**src/rtl/mac_pkg.sv**
```systemverilog
// Shared types and defaults for the MAC chain feeder: FSM state encoding,
// default geometry and the accumulator width rule.
package mac_pkg;

  typedef enum logic [2:0] {
    IDLE,
    CLEAR,
    LOAD_A,
    LOAD_B,
    RUN,
    DRAIN,
    DONE
  } feeder_state_t;

  localparam int DEF_DATA_WIDTH = 8;
  localparam int DEF_ROWS       = 8;
  localparam int DEF_COLS       = 8;

  // Wide enough for COLS <= 2**data_width products of two data_width operands.
  function automatic int acc_width(input int data_width);
    return 3 * data_width;
  endfunction

endpackage

```
**src/rtl/feeder_fifo.sv**
```systemverilog
// Small synchronous FIFO with a combinational head, used for the A rows and
// the B vector of the MAC feeder.
module feeder_fifo #(
  parameter int WIDTH = 8,
  parameter int DEPTH = 8
) (
  input  logic             clk,
  input  logic             rst_n,
  input  logic             push,
  input  logic             pop,
  input  logic [WIDTH-1:0] din,
  output logic [WIDTH-1:0] head,
  output logic             full,
  output logic             empty
);

  localparam int PW   = (DEPTH > 1) ? $clog2(DEPTH) : 1;
  localparam int CNTW = $clog2(DEPTH + 1);

  logic [WIDTH-1:0] mem [DEPTH];
  logic [PW-1:0]    wr_ptr;
  logic [PW-1:0]    rd_ptr;
  logic [CNTW-1:0]  count;

  function automatic logic [PW-1:0] bump(input logic [PW-1:0] p);
    return (p == PW'(DEPTH - 1)) ? '0 : p + PW'(1);
  endfunction

  // NOTE: sequential state uses non-blocking assignments so every flop samples pre-edge values.
  always_ff @(posedge clk or negedge rst_n) begin
    if (!rst_n) begin
      wr_ptr <= '0;
      rd_ptr <= '0;
      count  <= '0;
    end else begin
      if (push) wr_ptr <= bump(wr_ptr);
      if (pop)  rd_ptr <= bump(rd_ptr);
      if (push && !pop)      count <= count + CNTW'(1);
      else if (pop && !push) count <= count - CNTW'(1);
    end
  end

  // NOTE: storage is not reset; the count alone defines which entries are meaningful.
  always_ff @(posedge clk) begin
    if (push) mem[wr_ptr] <= din;
  end

  assign head  = mem[rd_ptr];
  assign full  = (count == CNTW'(DEPTH));
  assign empty = (count == '0);

endmodule

```
**src/rtl/mac_feeder.sv**
```systemverilog
// Sequencer for the MAC chain: loads matrix A and vector B from one byte
// stream, then streams B into MAC0 and skewed A rows into every MAC.
module mac_feeder
  import mac_pkg::*;
#(
  parameter int DATA_WIDTH = DEF_DATA_WIDTH,
  parameter int ROWS       = DEF_ROWS,
  parameter int COLS       = DEF_COLS
) (
  input  logic                       clk,
  input  logic                       rst_n,
  input  logic                       start,
  input  logic                       in_valid,
  input  logic [DATA_WIDTH-1:0]      in_data,
  output logic                       in_ready,
  output logic                       clr_out,
  output logic                       en_out,
  output logic [DATA_WIDTH-1:0]      b_out,
  output logic [ROWS*DATA_WIDTH-1:0] a_out,
  output logic                       busy,
  output logic                       done
);

  localparam int CW = $clog2(ROWS * COLS + 1);
  localparam logic [CW-1:0] LAST_COL   = CW'(COLS - 1);
  localparam logic [CW-1:0] LAST_ROW   = CW'(ROWS - 1);
  localparam logic [CW-1:0] LAST_DRAIN = CW'(COLS + ROWS - 2);

  feeder_state_t state, next_state;
  logic [CW-1:0] cnt;      // column in loads, RUN-relative cycle in RUN/DRAIN
  logic [CW-1:0] row_cnt;
  logic          en_q;
  logic          accept;
  logic          run_phase;

  logic                  b_push, b_pop, b_full, b_empty;
  logic [DATA_WIDTH-1:0] b_head;

  assign accept    = in_valid && in_ready;
  assign run_phase = (state == RUN) || (state == DRAIN);

  // NOTE: every combinational output gets a default first so no latch is inferred.
  always_comb begin
    next_state = state;
    case (state)
      IDLE:    if (start) next_state = CLEAR;
      CLEAR:   next_state = LOAD_A;
      LOAD_A:  if (accept && row_cnt == LAST_ROW && cnt == LAST_COL) next_state = LOAD_B;
      LOAD_B:  if (accept && cnt == LAST_COL) next_state = RUN;
      RUN:     if (cnt == LAST_COL) next_state = (ROWS == 1) ? DONE : DRAIN;
      DRAIN:   if (cnt == LAST_DRAIN) next_state = DONE;
      DONE:    next_state = IDLE;
      default: next_state = IDLE;
    endcase
  end

  always_ff @(posedge clk or negedge rst_n) begin
    if (!rst_n) begin
      state   <= IDLE;
      cnt     <= '0;
      row_cnt <= '0;
      en_q    <= 1'b0;
    end else begin
      state <= next_state;
      en_q  <= (next_state == RUN);
      case (state)
        LOAD_A: if (accept) begin
          if (cnt == LAST_COL) begin
            cnt     <= '0;
            row_cnt <= row_cnt + CW'(1);
          end else begin
            cnt <= cnt + CW'(1);
          end
        end
        LOAD_B: if (accept) cnt <= (cnt == LAST_COL) ? '0 : cnt + CW'(1);
        RUN, DRAIN: cnt <= (next_state == DONE) ? '0 : cnt + CW'(1);
        default: begin
          cnt     <= '0;
          row_cnt <= '0;
        end
      endcase
    end
  end

  assign in_ready = (state == LOAD_A) || (state == LOAD_B);
  assign clr_out  = (state == CLEAR);
  assign busy     = (state != IDLE);
  assign done     = (state == DONE);
  assign en_out   = en_q;
  assign b_out    = en_q ? b_head : '0;

  assign b_push = (state == LOAD_B) && accept;
  assign b_pop  = en_q;

  feeder_fifo #(.WIDTH(DATA_WIDTH), .DEPTH(COLS)) u_b_fifo (
    .clk   (clk),
    .rst_n (rst_n),
    .push  (b_push),
    .pop   (b_pop),
    .din   (in_data),
    .head  (b_head),
    .full  (b_full),
    .empty (b_empty)
  );

  b_no_overflow:  assert property (@(posedge clk) disable iff (!rst_n) !(b_push && b_full));
  b_no_underflow: assert property (@(posedge clk) disable iff (!rst_n) !(b_pop && b_empty));

  for (genvar r = 0; r < ROWS; r++) begin : g_row
    logic                  a_push, a_pop, a_full, a_empty;
    logic [DATA_WIDTH-1:0] a_head;
    logic [CW:0]           rel;   // window index of row r; MSB set while still before it

    assign rel    = {1'b0, cnt} - (CW + 1)'(r);
    assign a_pop  = run_phase && !rel[CW] && (rel < (CW + 1)'(COLS));
    assign a_push = (state == LOAD_A) && accept && (row_cnt == CW'(r));

    feeder_fifo #(.WIDTH(DATA_WIDTH), .DEPTH(COLS)) u_a_fifo (
      .clk   (clk),
      .rst_n (rst_n),
      .push  (a_push),
      .pop   (a_pop),
      .din   (in_data),
      .head  (a_head),
      .full  (a_full),
      .empty (a_empty)
    );

    assign a_out[r*DATA_WIDTH +: DATA_WIDTH] = a_pop ? a_head : '0;

    a_no_overflow:  assert property (@(posedge clk) disable iff (!rst_n) !(a_push && a_full));
    a_no_underflow: assert property (@(posedge clk) disable iff (!rst_n) !(a_pop && a_empty));
  end

endmodule

```
**config.mk**
```make
export PLATFORM = ihp-sg13g2
export DESIGN_NAME = mac_feeder
export DESIGN_NICKNAME = d
export VERILOG_FILES = /design/src/rtl/mac_pkg.sv /design/src/rtl/feeder_fifo.sv /design/src/rtl/mac_feeder.sv
export SDC_FILE = /design/constraint.sdc
export NUM_CORES = 1
export LEC_CHECK = 0
export ABC_AREA = 1
export ABC_CLOCK_PERIOD_IN_PS = 2400
export BUFFER_PORTS_ARGS = -buffer_cell sg13g2_buf_2
export CAP_MARGIN = 20
export CELL_PAD_IN_SITES_DETAIL_PLACEMENT = 1
export CELL_PAD_IN_SITES_GLOBAL_PLACEMENT = 1
export CORE_MARGIN = 17
export CORE_UTILIZATION = 48
export CTS_BUF_LIST = sg13g2_buf_8
export DETAILED_ROUTE_END_ITERATION = 10
export GPL_TIMING_DRIVEN = 1
export PLACE_DENSITY_LB_ADDON = 0.1
export SLEW_MARGIN = 25
export SYNTH_ARGS = -nofsm -noshare
export SYNTH_HDL_FRONTEND = slang
export SYNTH_HIERARCHICAL = 1
export SYNTH_SLANG_ARGS = --single-unit
```
**constraint.sdc**
```tcl
create_clock -name clk -period 2.4 [get_ports clk]
set_clock_uncertainty 0.05 [all_clocks]
set_input_delay 0.6 -clock clk [delete_from_list [all_inputs] [get_ports clk]]
set_output_delay 0.6 -clock clk [all_outputs]
set_load 0.01 [all_outputs]
```
; ---- Word-level counts from Yosys, hierarchy flattened
; Memory sizes are Yosys's and may differ from the RTL's.
; Cells that the tools add are included.
[op_classes]
eq_ne = 38
shifts = 0
addsub = 27
n_bitwise = 1
div_mod_pow = 0
mux = 58
order_cmp = 8
mul = 0
reduce_logical = 45
[op_table]
columns = cell, n
row1 = $mux 8, 9
row2 = $eq 3x3->1 const B, 23
row3 = $mux 3, 23
row4 = $lt 8x4->1 const B, 7
row5 = $add 3x1->3 const B, 18
row6 = $eq 7x3->1 const B, 5
row7 = $mux 7, 5
row8 = $sub 7x3->8 const B, 4
row9 = $logic_and 1x1->1, 29
row10 = $pmux 7 s2, 2
row11 = $mux 1, 18
row12 = $pmux 3 s6, 1
row13 = $sub 7x2->8 const B, 2
row14 = $add 7x1->7 const B, 2
row15 = $eq 7x2->1 const B, 2
row16 = $sub 7x1->8 const B, 1
row17 = $eq 7x1->1 const B, 1
row18 = $eq 7x4->1 const B, 1
row19 = $logic_not 1->1, 7
row20 = $logic_not 7->1, 1
row21 = $lt 7x4->1 const B, 1
row22 = $eq 3x2->1 const B, 2
row23 = $ne 2x2->1 const B, 2
row24 = $reduce_or 2->1, 2
row25 = other kinds (8), 9
[totals]
ram_bits = 576
reg_bits = 72
latch_bits = 0
mem_bits_ro = 0
memories = 9
word_cells = 208
in_bits = 12
[mem_list]
columns = name, depth, word_bits, read_ports, rd_clocked_by_memory_dff, wr, line
row1 = g_row[0].u_a_fifo.mem, 8, 8, 1, 0, 1, feeder_fifo.sv:20  ; logic [WIDTH-1:0] mem [DEPTH];
row2 = g_row[1].u_a_fifo.mem, 8, 8, 1, 0, 1, feeder_fifo.sv:20
row3 = g_row[2].u_a_fifo.mem, 8, 8, 1, 0, 1, feeder_fifo.sv:20
row4 = g_row[3].u_a_fifo.mem, 8, 8, 1, 0, 1, feeder_fifo.sv:20
row5 = g_row[4].u_a_fifo.mem, 8, 8, 1, 0, 1, feeder_fifo.sv:20
row6 = g_row[5].u_a_fifo.mem, 8, 8, 1, 0, 1, feeder_fifo.sv:20
row7 = 3 more memories, n/a, n/a, n/a, n/a, n/a, n/a

; ---- Depth between registers and ports, before layout
; Gate-level depths: netlist (run 1).
[depth]
depth_word = 10
ltp_mapped = 13

; ---- Hierarchy
; The synthesis (run 1) kept the hierarchy.
[modules_own_cells]
columns = mod, area_per_inst_um2, seq_area_each_um2, n_inst, cells_each
row1 = feeder_fifo (g_row[4].u_a_fifo ...), 6566.3, 3625.2, 5, 418
row2 = feeder_fifo (g_row[1].u_a_fifo), 6493.7, 3625.2, 1, 415
row3 = feeder_fifo (g_row[0].u_a_fifo), 6484.6, 3625.2, 1, 409
row4 = feeder_fifo (g_row[2].u_a_fifo), 6451.9, 3625.2, 1, 410
row5 = feeder_fifo (g_row[3].u_a_fifo), 6442.9, 3625.2, 1, 409
row6 = mac_feeder, 2990.1, 881.8, 1, 282

; ---- Worst setup path after synthesis (run 1)
; Ideal clock, no wire load.
[synth_timing]
path_kind = input -> register
start = input port in_valid
end = memory g_row[5].u_a_fifo.mem[5][2]
t_arrival_ns = 2.023
n_path_buf = 1
slack_ns = 0.201
setup_ns = 0.126
stages = 9
t_required_ns = 2.224
cell_sequence = inv_1 nor2_2 nand2_1 nor4_1 nand2_2 nor3_2 buf_8 nand2_2 o21ai_1
[synth_via]
elab_chain_cells = 5
[synth_rtl]
columns = item, line
row1 = from (decl), mac_feeder.sv:13  ; input logic in_valid,
row2 = $logic_and 1x1->1, mac_feeder.sv:39  ; assign accept = in_valid && in_ready;
row3 = $logic_and 1x1->1 (2 in a row), mac_feeder.sv:116  ; assign a_push = (state == LOAD_A) && accept && (row_cnt == CW'(r));
row4 = via g_row[5].a_push, mac_feeder.sv:110  ; logic a_push, a_pop, a_full, a_empty;
row5 = $mux 1, feeder_fifo.sv:45  ; if (push) mem[wr_ptr] <= din;
row6 = $mux 1 (implied by the code), feeder_fifo.sv:45
row7 = to (decl), feeder_fifo.sv:20
; The timed path passes the listed nets, and every way through them passes these cells.

; ---- Worst setup path after layout (run 1)
[layout_timing]
start = register u_b_fifo.rd_ptr[0]
end = output port b_out[7]
[layout_via]
elab_chain_cells = 2
[layout_rtl]
columns = item, line
row1 = from (decl), feeder_fifo.sv:22  ; logic [PW-1:0] rd_ptr;
row2 = from (signal assigned), feeder_fifo.sv:37  ; if (pop) rd_ptr <= bump(rd_ptr);
row3 = $mem_v2 8x8, n/a
row4 = via b_head[7], mac_feeder.sv:37  ; logic [DATA_WIDTH-1:0] b_head;
row5 = $mux 8, mac_feeder.sv:90  ; assign b_out = en_q ? b_head : '0;
row6 = to (decl), mac_feeder.sv:18  ; output logic [DATA_WIDTH-1:0] b_out,
; The timed path passes the listed nets, and every way through them passes these cells.

==> impl_metrics.tcl, run 1 <==
set metrics [dict create \
    status "finished, violations left" \
    drive_above_1_share_pct 10.8 \
    place.gp.congestion 0.461 \
    grt_pass1_wl_um 184000 \
    layoutNonFillerInstCount 4653 \
    pre_cts_ws_ns 0.104 \
    grt_max_degree 17 \
    cts_root_buf "buf_8" \
    maxCapViolations 0 \
    die_h_um 381 \
    failed_checks "fanout limit" \
    worst_slack_ns 0.173 \
    fin_crit_ns 2.23 \
    fmax_mhz 449 \
    utilization_pct 55.3 \
    finalHoldViolations 0 \
    clock_latency_ns 0.39 \
    cts_buffers 98 \
    cp.required_ns 1.75 \
    slew_headroom_pct 82.6 \
    vias 25800 \
    grt_pass1_vias 27600 \
    placed_area_sq_um 62800 \
    die_width_um 381 \
    fillerInstances 8248 \
    post-route-period-util_pct 92.8 \
    worst_setup_path_end_kind "output pin" \
    fin_tns_setup_ns 0 \
    numPortBuffers 88 \
    die_area_sq_um 145000 \
    path_clk_slew_ns 0.04 \
    initial_core_util_pct 48.4 \
    cts_sinks 648 \
    worst_hold_path_type "flip-flop to flip-flop" \
    vias_per_cell 5.54 \
    avgSynthCellArea_sq_um 15.5 \
    cts_hold_buf 0 \
    r2r_setup_slack_ns 0.30 \
    cts_tree "done" \
    yosys_warnings 12 \
    setup_violations 0 \
    drv_slew 0 \
    track_usage_pct 10.6 \
    first_pass_iters 5 \
    final_common_cell "nand2_1" \
    drv_fanout 1 \
    cp_max_fo 7 \
    critical_path_class "flip-flop to output pin" \
    syn-cell-area_sq_um 57700 \
    dpl.hpwl_um 89400 \
    insertedDiodeCount 0 \
    fin_nets 4652 \
    start_kind "flip-flop" \
    rows 91 \
    antenna_found_initial 0 \
    wire_per_inst_um 25.4 \
    io_pins 89 \
    core_area_sq_um 119000 \
    synthCells 3719 \
    p_per_area_nw_per_um2 368 \
    wirelength_um 118000 \
    globalRouteOverflowTotal 0 \
    ant_nets 0 \
    drc_errors 0 \
    worst_pin_slew_ns 0.436 \
    first_iter_violations 1184 \
    synthToLayoutAreaGrowth_pct 14.1 \
    layout_common_cells "nand2_1 (697), dfrbpq_1 (638), o21ai_1 (578)" \
    cp.arrival_ns 1.58 \
    h-tree-depth 4 \
    placed_cells 4509 \
    p_leak_uw 3.16 \
    num_tap_cells 0 \
    final_area_sq_um 65900 \
    peakVddDrop_v 0.0119 \
    clockBufferDepth 3 \
]
-- per-stage QoR --
stage / power, uW / hold WS [ns]
after CTS: 24400 / 0.240
after global routing: 25100 / 0.252
after detailed placement: 18100 / 0.229
after global placement: 18100 / 0.225
final: 24300 / 0.238
after floorplan: 17600 / 0.215
-- report_power, final --
group	internal, uW	switching [uW]
logic	635	1140
clock network	3460	2780
registers	15900	401
total	19900	4320
-- path summary, 6_finish.rpt --
check / startpoint / endpoint / cells after the start
max: u_b_fifo/rd_ptr[0] / b_out[7] / 9
min: g_row[7].u_a_fifo/mem[3][4] / g_row[7].u_a_fifo/mem[3][4] / 2
max reg2reg: state[1] / g_row[3].u_a_fifo/mem[2][3] / 10
min reg2reg: g_row[7].u_a_fifo/mem[3][4] / g_row[7].u_a_fifo/mem[3][4] / 2
max in group asynchronous: rst_n / g_row[7].u_a_fifo/wr_ptr[2] / 3
min in group asynchronous: rst_n / g_row[1].u_a_fifo/wr_ptr[0] / 1
-- state kept, by name, indices dropped and copies added, names as in the netlist --
| name | cells |
|---|---|
| cnt | 7 |
| en_out | 1 |
| g_row.u_a_fifo/mem | 512 |
| g_row.u_a_fifo/rd_ptr | 24 |
| g_row.u_a_fifo/wr_ptr | 24 |
| row_cnt | 7 |
| state | 3 |
| u_b_fifo/mem | 64 |
| u_b_fifo/rd_ptr | 3 |
| u_b_fifo/wr_ptr | 3 |
-- critical path, stage by stage, from the launching register on --
cell and delay [ns]:
dfrbpq_1 0.24, buf_1 0.20, buf_1 0.20, o21ai_1 0.10, a21oi_1 0.10, nor2_1 0.09, nor2_1 0.09, nand2_1 0.07
inv_1 0.03, buf_2 0.08
-- cell type report --
| cell class | instances | area, sq um | share of cell area [%] |
|---|---|---|---|
| repair buffers | 427 | 3530 | 5.35 |
| tie cells | 576 | 4180 | 6.35 |
| clock buffers | 113 | 2670 | 4.05 |
| flip-flops and latches | 648 | 31800 | 48.2 |
| multi-input cells | 2519 | 21600 | 32.8 |
| inverters | 370 | 2140 | 3.25 |
-- layer usage --
| metal | track usage [%] | wire, um | up-vias |
|---|---|---|---|
| Metal1 | - | - | 13800 |
| Metal2 | 25.3 | 63100 | 11700 |
| Metal3 | 17.6 | 53400 | 215 |
| Metal4 | 0.0548 | 1520 | 0 |
| Metal5 | 0 | 0 | - |
-- repair_timing --
item	CTS	global route
endpoints found under the setup margin	52	71
setup buffers	8	23
hold endpoints to repair	0	0
gates resized for setup	19	51
pin swaps	5	9
(Power assumes the default switching activity.)
==> inputs of run 2 (changes only) <==
Settings changed: BUFFER_PORTS_ARGS -buffer_cell sg13g2_buf_2 to -buffer_cell sg13g2_buf_4.
==> impl_metrics.tcl, run 2 (synthesis results as in run 1) <==
set metrics [dict create \
    regMostFlops "g_row.u_a_fifo/mem" \
    first_iter_violations 1004 \
    worstHoldStart "g_row[2].u_a_fifo/mem[2][7]" \
    fin_crit_ns 2.22 \
    pre_cts_ws_ns 0.0422 \
    hold_end "g_row[2].u_a_fifo/mem[2][7]" \
    io_pins 89 \
    drive_above_1_share_pct 10.7 \
    reg2reg_depth 10 \
    wire_per_inst_um 25.5 \
    setup_violations 0 \
    regArea_sq_um 31800 \
    finalHoldViolations 0 \
    fmax_mhz 450 \
    switching_share_pct 17.8 \
    start_kind "flip-flop" \
    largest_reg_flops 512 \
    h-tree-depth 4 \
    worst_setup_path_end_kind "output pin" \
    utilization_pct 55.5 \
    hold_path_depth 2 \
    drv_fanout 1 \
    rows 91 \
    globalRouteOverflowTotal 0 \
    cts_sinks 648 \
    p_sw_uw 4320 \
    layout_common_cells "nand2_1 (698), dfrbpq_1 (635), o21ai_1 (578)" \
    critical_path_class "flip-flop to output pin" \
    slew_headroom_pct 83.4 \
    grt_pass1_wl_um 183000 \
    cp_max_fo 8 \
    wirelength_um 118000 \
    fillerInstances 8213 \
    grt_pass1_vias 27100 \
    worst_slack_ns 0.176 \
    path_clk_slew_ns 0.04 \
    reg2reg_from "state[1]" \
    power_frac_clock_pct 25.7 \
    failed_checks "fanout limit" \
    combPwrFrac_pct 7.4 \
    ant_nets 0 \
    p_int_uw 20000 \
    timing.rr.end "g_row[3].u_a_fifo/mem[2][4]" \
    p_leak_uw 3.16 \
    r2r_setup_slack_ns 0.35 \
    clockBufferDepth 3 \
    core_area_sq_um 119000 \
    p_per_area_nw_per_um2 367 \
    fin_nets 4635 \
    cts_tree "done" \
    dpl.hpwl_um 90000 \
    vias 25800 \
    drc_errors 0 \
    worst_hold_path_type "flip-flop to flip-flop" \
    cp.arrival_ns 1.57 \
    peakVddDrop_v 0.0181 \
    post-route-period-util_pct 92.7 \
    status "finished, violations left" \
    reg_top3 "g_row.u_a_fifo/mem: 512 flops, u_b_fifo/mem: 64 flops" \
    die_area_sq_um 145000 \
    multi_input_area_sq_um 21600 \
    num_tap_cells 0 \
    insertedDiodeCount 0 \
    cp.required_ns 1.75 \
    clock_latency_ns 0.39 \
    worst_pin_slew_ns 0.417 \
    die_h_um 381 \
    numPortBuffers 88 \
    maxCapViolations 0 \
    final_common_cell "nand2_1" \
    cts_buffers 98 \
    synthToLayoutAreaGrowth_pct 14.6 \
    drv_slew 0 \
    initial_core_util_pct 48.4 \
    vias_per_cell 5.56 \
    place.gp.congestion 0.461 \
    cts_root_buf "buf_8" \
    track_usage_pct 10.5 \
    power_frac_seq_pct 66.9 \
    first_pass_iters 5 \
    die_width_um 381 \
    antenna_found_initial 0 \
    grt_max_degree 17 \
]
## run 2: changes by cell type in the layout (fill, tap and decap cells not counted), moves of 4 or more
cell	previous run	this run
inv_2	26	22
buf_2	141	54
inv_4	15	19
buf_4	19	101
buf_1	265	252
## run 2: per-stage QoR
step | setup TNS, ns | instance area [sq um] | total power, uW | hold slack [ns] | instances
floorplan | 0 | 61900 | 17600 | 0.215 | 4286
global placement | 0 | 63100 | 18100 | 0.225 | 4502
detailed placement | 0 | 63100 | 18200 | 0.230 | 4502
CTS | 0 | 65900 | 24400 | 0.241 | 4618
global route | -0.0414 | 66200 | 25100 | 0.252 | 4636
finish | 0 | 66200 | 24300 | 0.239 | 4636
## run 2: what timing repair did
| action | CTS | global route |
|---|---|---|
| resized for setup | 21 | 63 |
| setup endpoints to repair | 62 | 69 |
| pin swaps | 3 | 7 |
| hold buffers | 0 | 0 |
| setup buffers | 3 | 18 |
| endpoints found under the hold margin | 0 | 0 |
## run 2: layer usage
metal,global-route usage (%),vias to the layer above,wire length [um]
Metal3,17.5,201,53300
Metal2,25.4,11800,63900
Metal4,0.0144,0,1200
Metal5,0,-,0
Metal1,-,13800,-
## run 2: worst max path at each step
stage	start	end	slack (ns)	cells after the start
floorplan	in_valid	g_row[1].u_a_fifo/mem[5][0]	0.34	9
global placement	in_valid	g_row[1].u_a_fifo/mem[4][1]	0.12	11
detailed placement	in_valid	g_row[1].u_a_fifo/mem[2][6]	0.04	12
CTS	state[1]	a_out[28]	0.005	8
global route	g_row[0].u_a_fifo/rd_ptr[1]	a_out[1]	-0.01	8
finish	g_row[0].u_a_fifo/rd_ptr[1]	a_out[1]	0.18	8
## run 2: area by class of cell
cell class                      instances  share of cell area (%)
Clock buffer                          113                    4.03
Inverter                              370                    3.26
Multi-Input combinational cell       2519                    32.6
Sequential cell                       648                    48.0
Tie cell                              576                    6.31
Timing Repair Buffer                  410                    5.82
## run 2: critical path, stage by stage, from the launching register on
cell and delay, ns:
dfrbpq_1 0.20, buf_2 0.13, nand2_2 0.09, buf_1 0.18, o21ai_1 0.14, nor3_1 0.06, nor2_1 0.13, nor2b_1 0.15
buf_4 0.11
## run 2: power groups by stage
stage	sequential, uW	combinational (uW)	clock, uW
after global routing	16300	2060	6720
after global placement	16400	1710	0
after floorplan	16300	1310	0
final	16200	1800	6230
after CTS	16300	1790	6320
after detailed placement	16400	1780	0
==> inputs of run 3 (changes only) <==
Settings changed: ABC_AREA 1 to not set, SETUP_SLACK_MARGIN set to 0.05.
==> impl_metrics.tcl, run 3 <==
set metrics [dict create \
    status "finished, violations left" \
    failed_checks "fanout limit" \
    timing.rr.end "g_row[6].u_a_fifo/mem[5][4]" \
    track_usage_pct 9.14 \
    r2r_setup_slack_ns 0.39 \
    yosys_warnings 12 \
    route.layer.metal2.wl_um 54000 \
    drv_slew 0 \
    die_area_sq_um 138000 \
    largest_reg_flops 512 \
    slew_headroom_pct 83.4 \
    worst_slack_ns 0.184 \
    cts_tree "done" \
    initial_core_util_pct 48.8 \
    start_kind "flip-flop" \
    hold_end "g_row[4].u_a_fifo/mem[2][4]" \
    wire_per_inst_um 33.5 \
    final_area_sq_um 63700 \
    fin_tns_setup_ns 0 \
    numPortBuffers 88 \
    clock_latency_ns 0.41 \
    grt_max_degree 17 \
    post-route-period-util_pct 92.4 \
    rsz0062_at_grt "yes" \
    wirelength_um 97000 \
    peakVddDrop_v 0.00871 \
    cts_buffers 98 \
    avgSynthCellArea_sq_um 28.0 \
    globalRouteOverflowTotal 0 \
    vias 17200 \
    grt_pass1_wl_um 148000 \
    rows 88 \
    ant_nets 0 \
    dpl.hpwl_um 71600 \
    insertedDiodeCount 0 \
    cp_max_fo 8 \
    clockBufferDepth 3 \
    layout_common_cells "mux2_1 (648), dfrbpq_1 (640), tiehi (576)" \
    h-tree-depth 4 \
    utilization_pct 56.8 \
    route.metal4.wl_um 517 \
    place.gp.congestion 0.477 \
    worstHoldStart "g_row[4].u_a_fifo/mem[2][4]" \
    p_per_area_nw_per_um2 438 \
    reg_top3 "g_row.u_a_fifo/mem: 512 flops, u_b_fifo/mem: 64 flops" \
    cts_hold_buf 0 \
    cts_root_buf "buf_8" \
    first_iter_violations 693 \
    reg2reg_depth 6 \
    finalHoldViolations 0 \
    path_clk_slew_ns 0.03 \
    drv_fanout 1 \
    setup_violations 0 \
    critical_path_class "flip-flop to output pin" \
    final_common_cell "mux2_1" \
    cts_sinks 648 \
    antenna_found_initial 0 \
    die_h_um 372 \
    placed_area_sq_um 60700 \
    io_pins 89 \
    core_area_sq_um 112000 \
    drc_errors 0 \
    pre_cts_ws_ns 0.0286 \
    dr_wl_metal3_um 42500 \
    worst_hold_path_type "flip-flop to flip-flop" \
    drive_above_1_share_pct 12.4 \
    syn-cell-area_sq_um 54800 \
    cp.arrival_ns 1.57 \
    die_width_um 372 \
    p_leak_uw 3.21 \
    fmax_mhz 451 \
    worst_setup_path_end_kind "output pin" \
    hold_path_depth 1 \
    reg2reg_from "row_cnt[4]" \
    fin_nets 2891 \
    synthToLayoutAreaGrowth_pct 16.3 \
    num_tap_cells 0 \
    worst_pin_slew_ns 0.416 \
    first_pass_iters 4 \
    regMostFlops "g_row.u_a_fifo/mem" \
    cp.required_ns 1.75 \
    grt_pass1_vias 19800 \
    synthCells 1958 \
    fillerInstances 6311 \
    topRoutingLayerUsed "Metal4" \
    maxCapViolations 0 \
    fin_crit_ns 2.22 \
    vias_per_cell 5.93 \
]
## run 3: timing repair
item	in CTS	in global routing
setup endpoints to repair	55	61
gates resized for setup	6	30
pin swaps	4	7
setup buffers	5	12
## run 3: power breakdown
group	switching, uW	internal (uW)	total, uW
Sequential	816	17400	18200
Clock	2740	3450	6200
Combinational	1340	2170	3510
## run 3: cell type report
class                   count  area [sq um]  area share, %
flip-flops and latches    648         31800           49.8
multi-input cells        1201         21400           33.6
tie cells                 576          4180           6.56
repair buffers            347          3630           5.70
clock buffers             113          2670           4.18
inverters                   7          38.1         0.0598
## run 3: stage by stage
step           instances  hold slack, ns  total power [uW]
3_5_place_dp        2762           0.250             21900
5_1_grt             2892           0.266             28800
2_1_floorplan       2525           0.249             20900
3_3_place_gp        2762           0.247             21700
4_1_cts             2880           0.271             28000
6_report            2892           0.266             27900
## run 3: worst max-delay path: stages, from the launching register on
cell and delay (ns):
dfrbpq_1 0.27, buf_2 0.25, mux4_1 0.30, mux2_1 0.12, and2_1 0.13, buf_4 0.11
## run 3: per-layer routing
metal / vias to the layer above / GRT usage (%)
Metal1: 9129 / -
Metal2: 7976 / 22.7
Metal3: 54 / 14.6
Metal4: 0 / 0.0334
Metal5: - / 0
## run 3: how the worst max path moves through the flow
stage	startpoint	slack, ns	depth (start not counted)	endpoint
global placement	in_valid	0.08	9	g_row[5].u_a_fifo/mem[3][6]
CTS	state[1]	0.07	6	a_out[2]
global route	cnt[5]	0.04	7	a_out[14]
finish	g_row[2].u_a_fifo/rd_ptr[0]	0.18	5	a_out[18]
detailed placement	in_valid	0.03	9	g_row[5].u_a_fifo/mem[3][7]
floorplan	in_valid	0.39	7	g_row[0].u_a_fifo/mem[3][4]
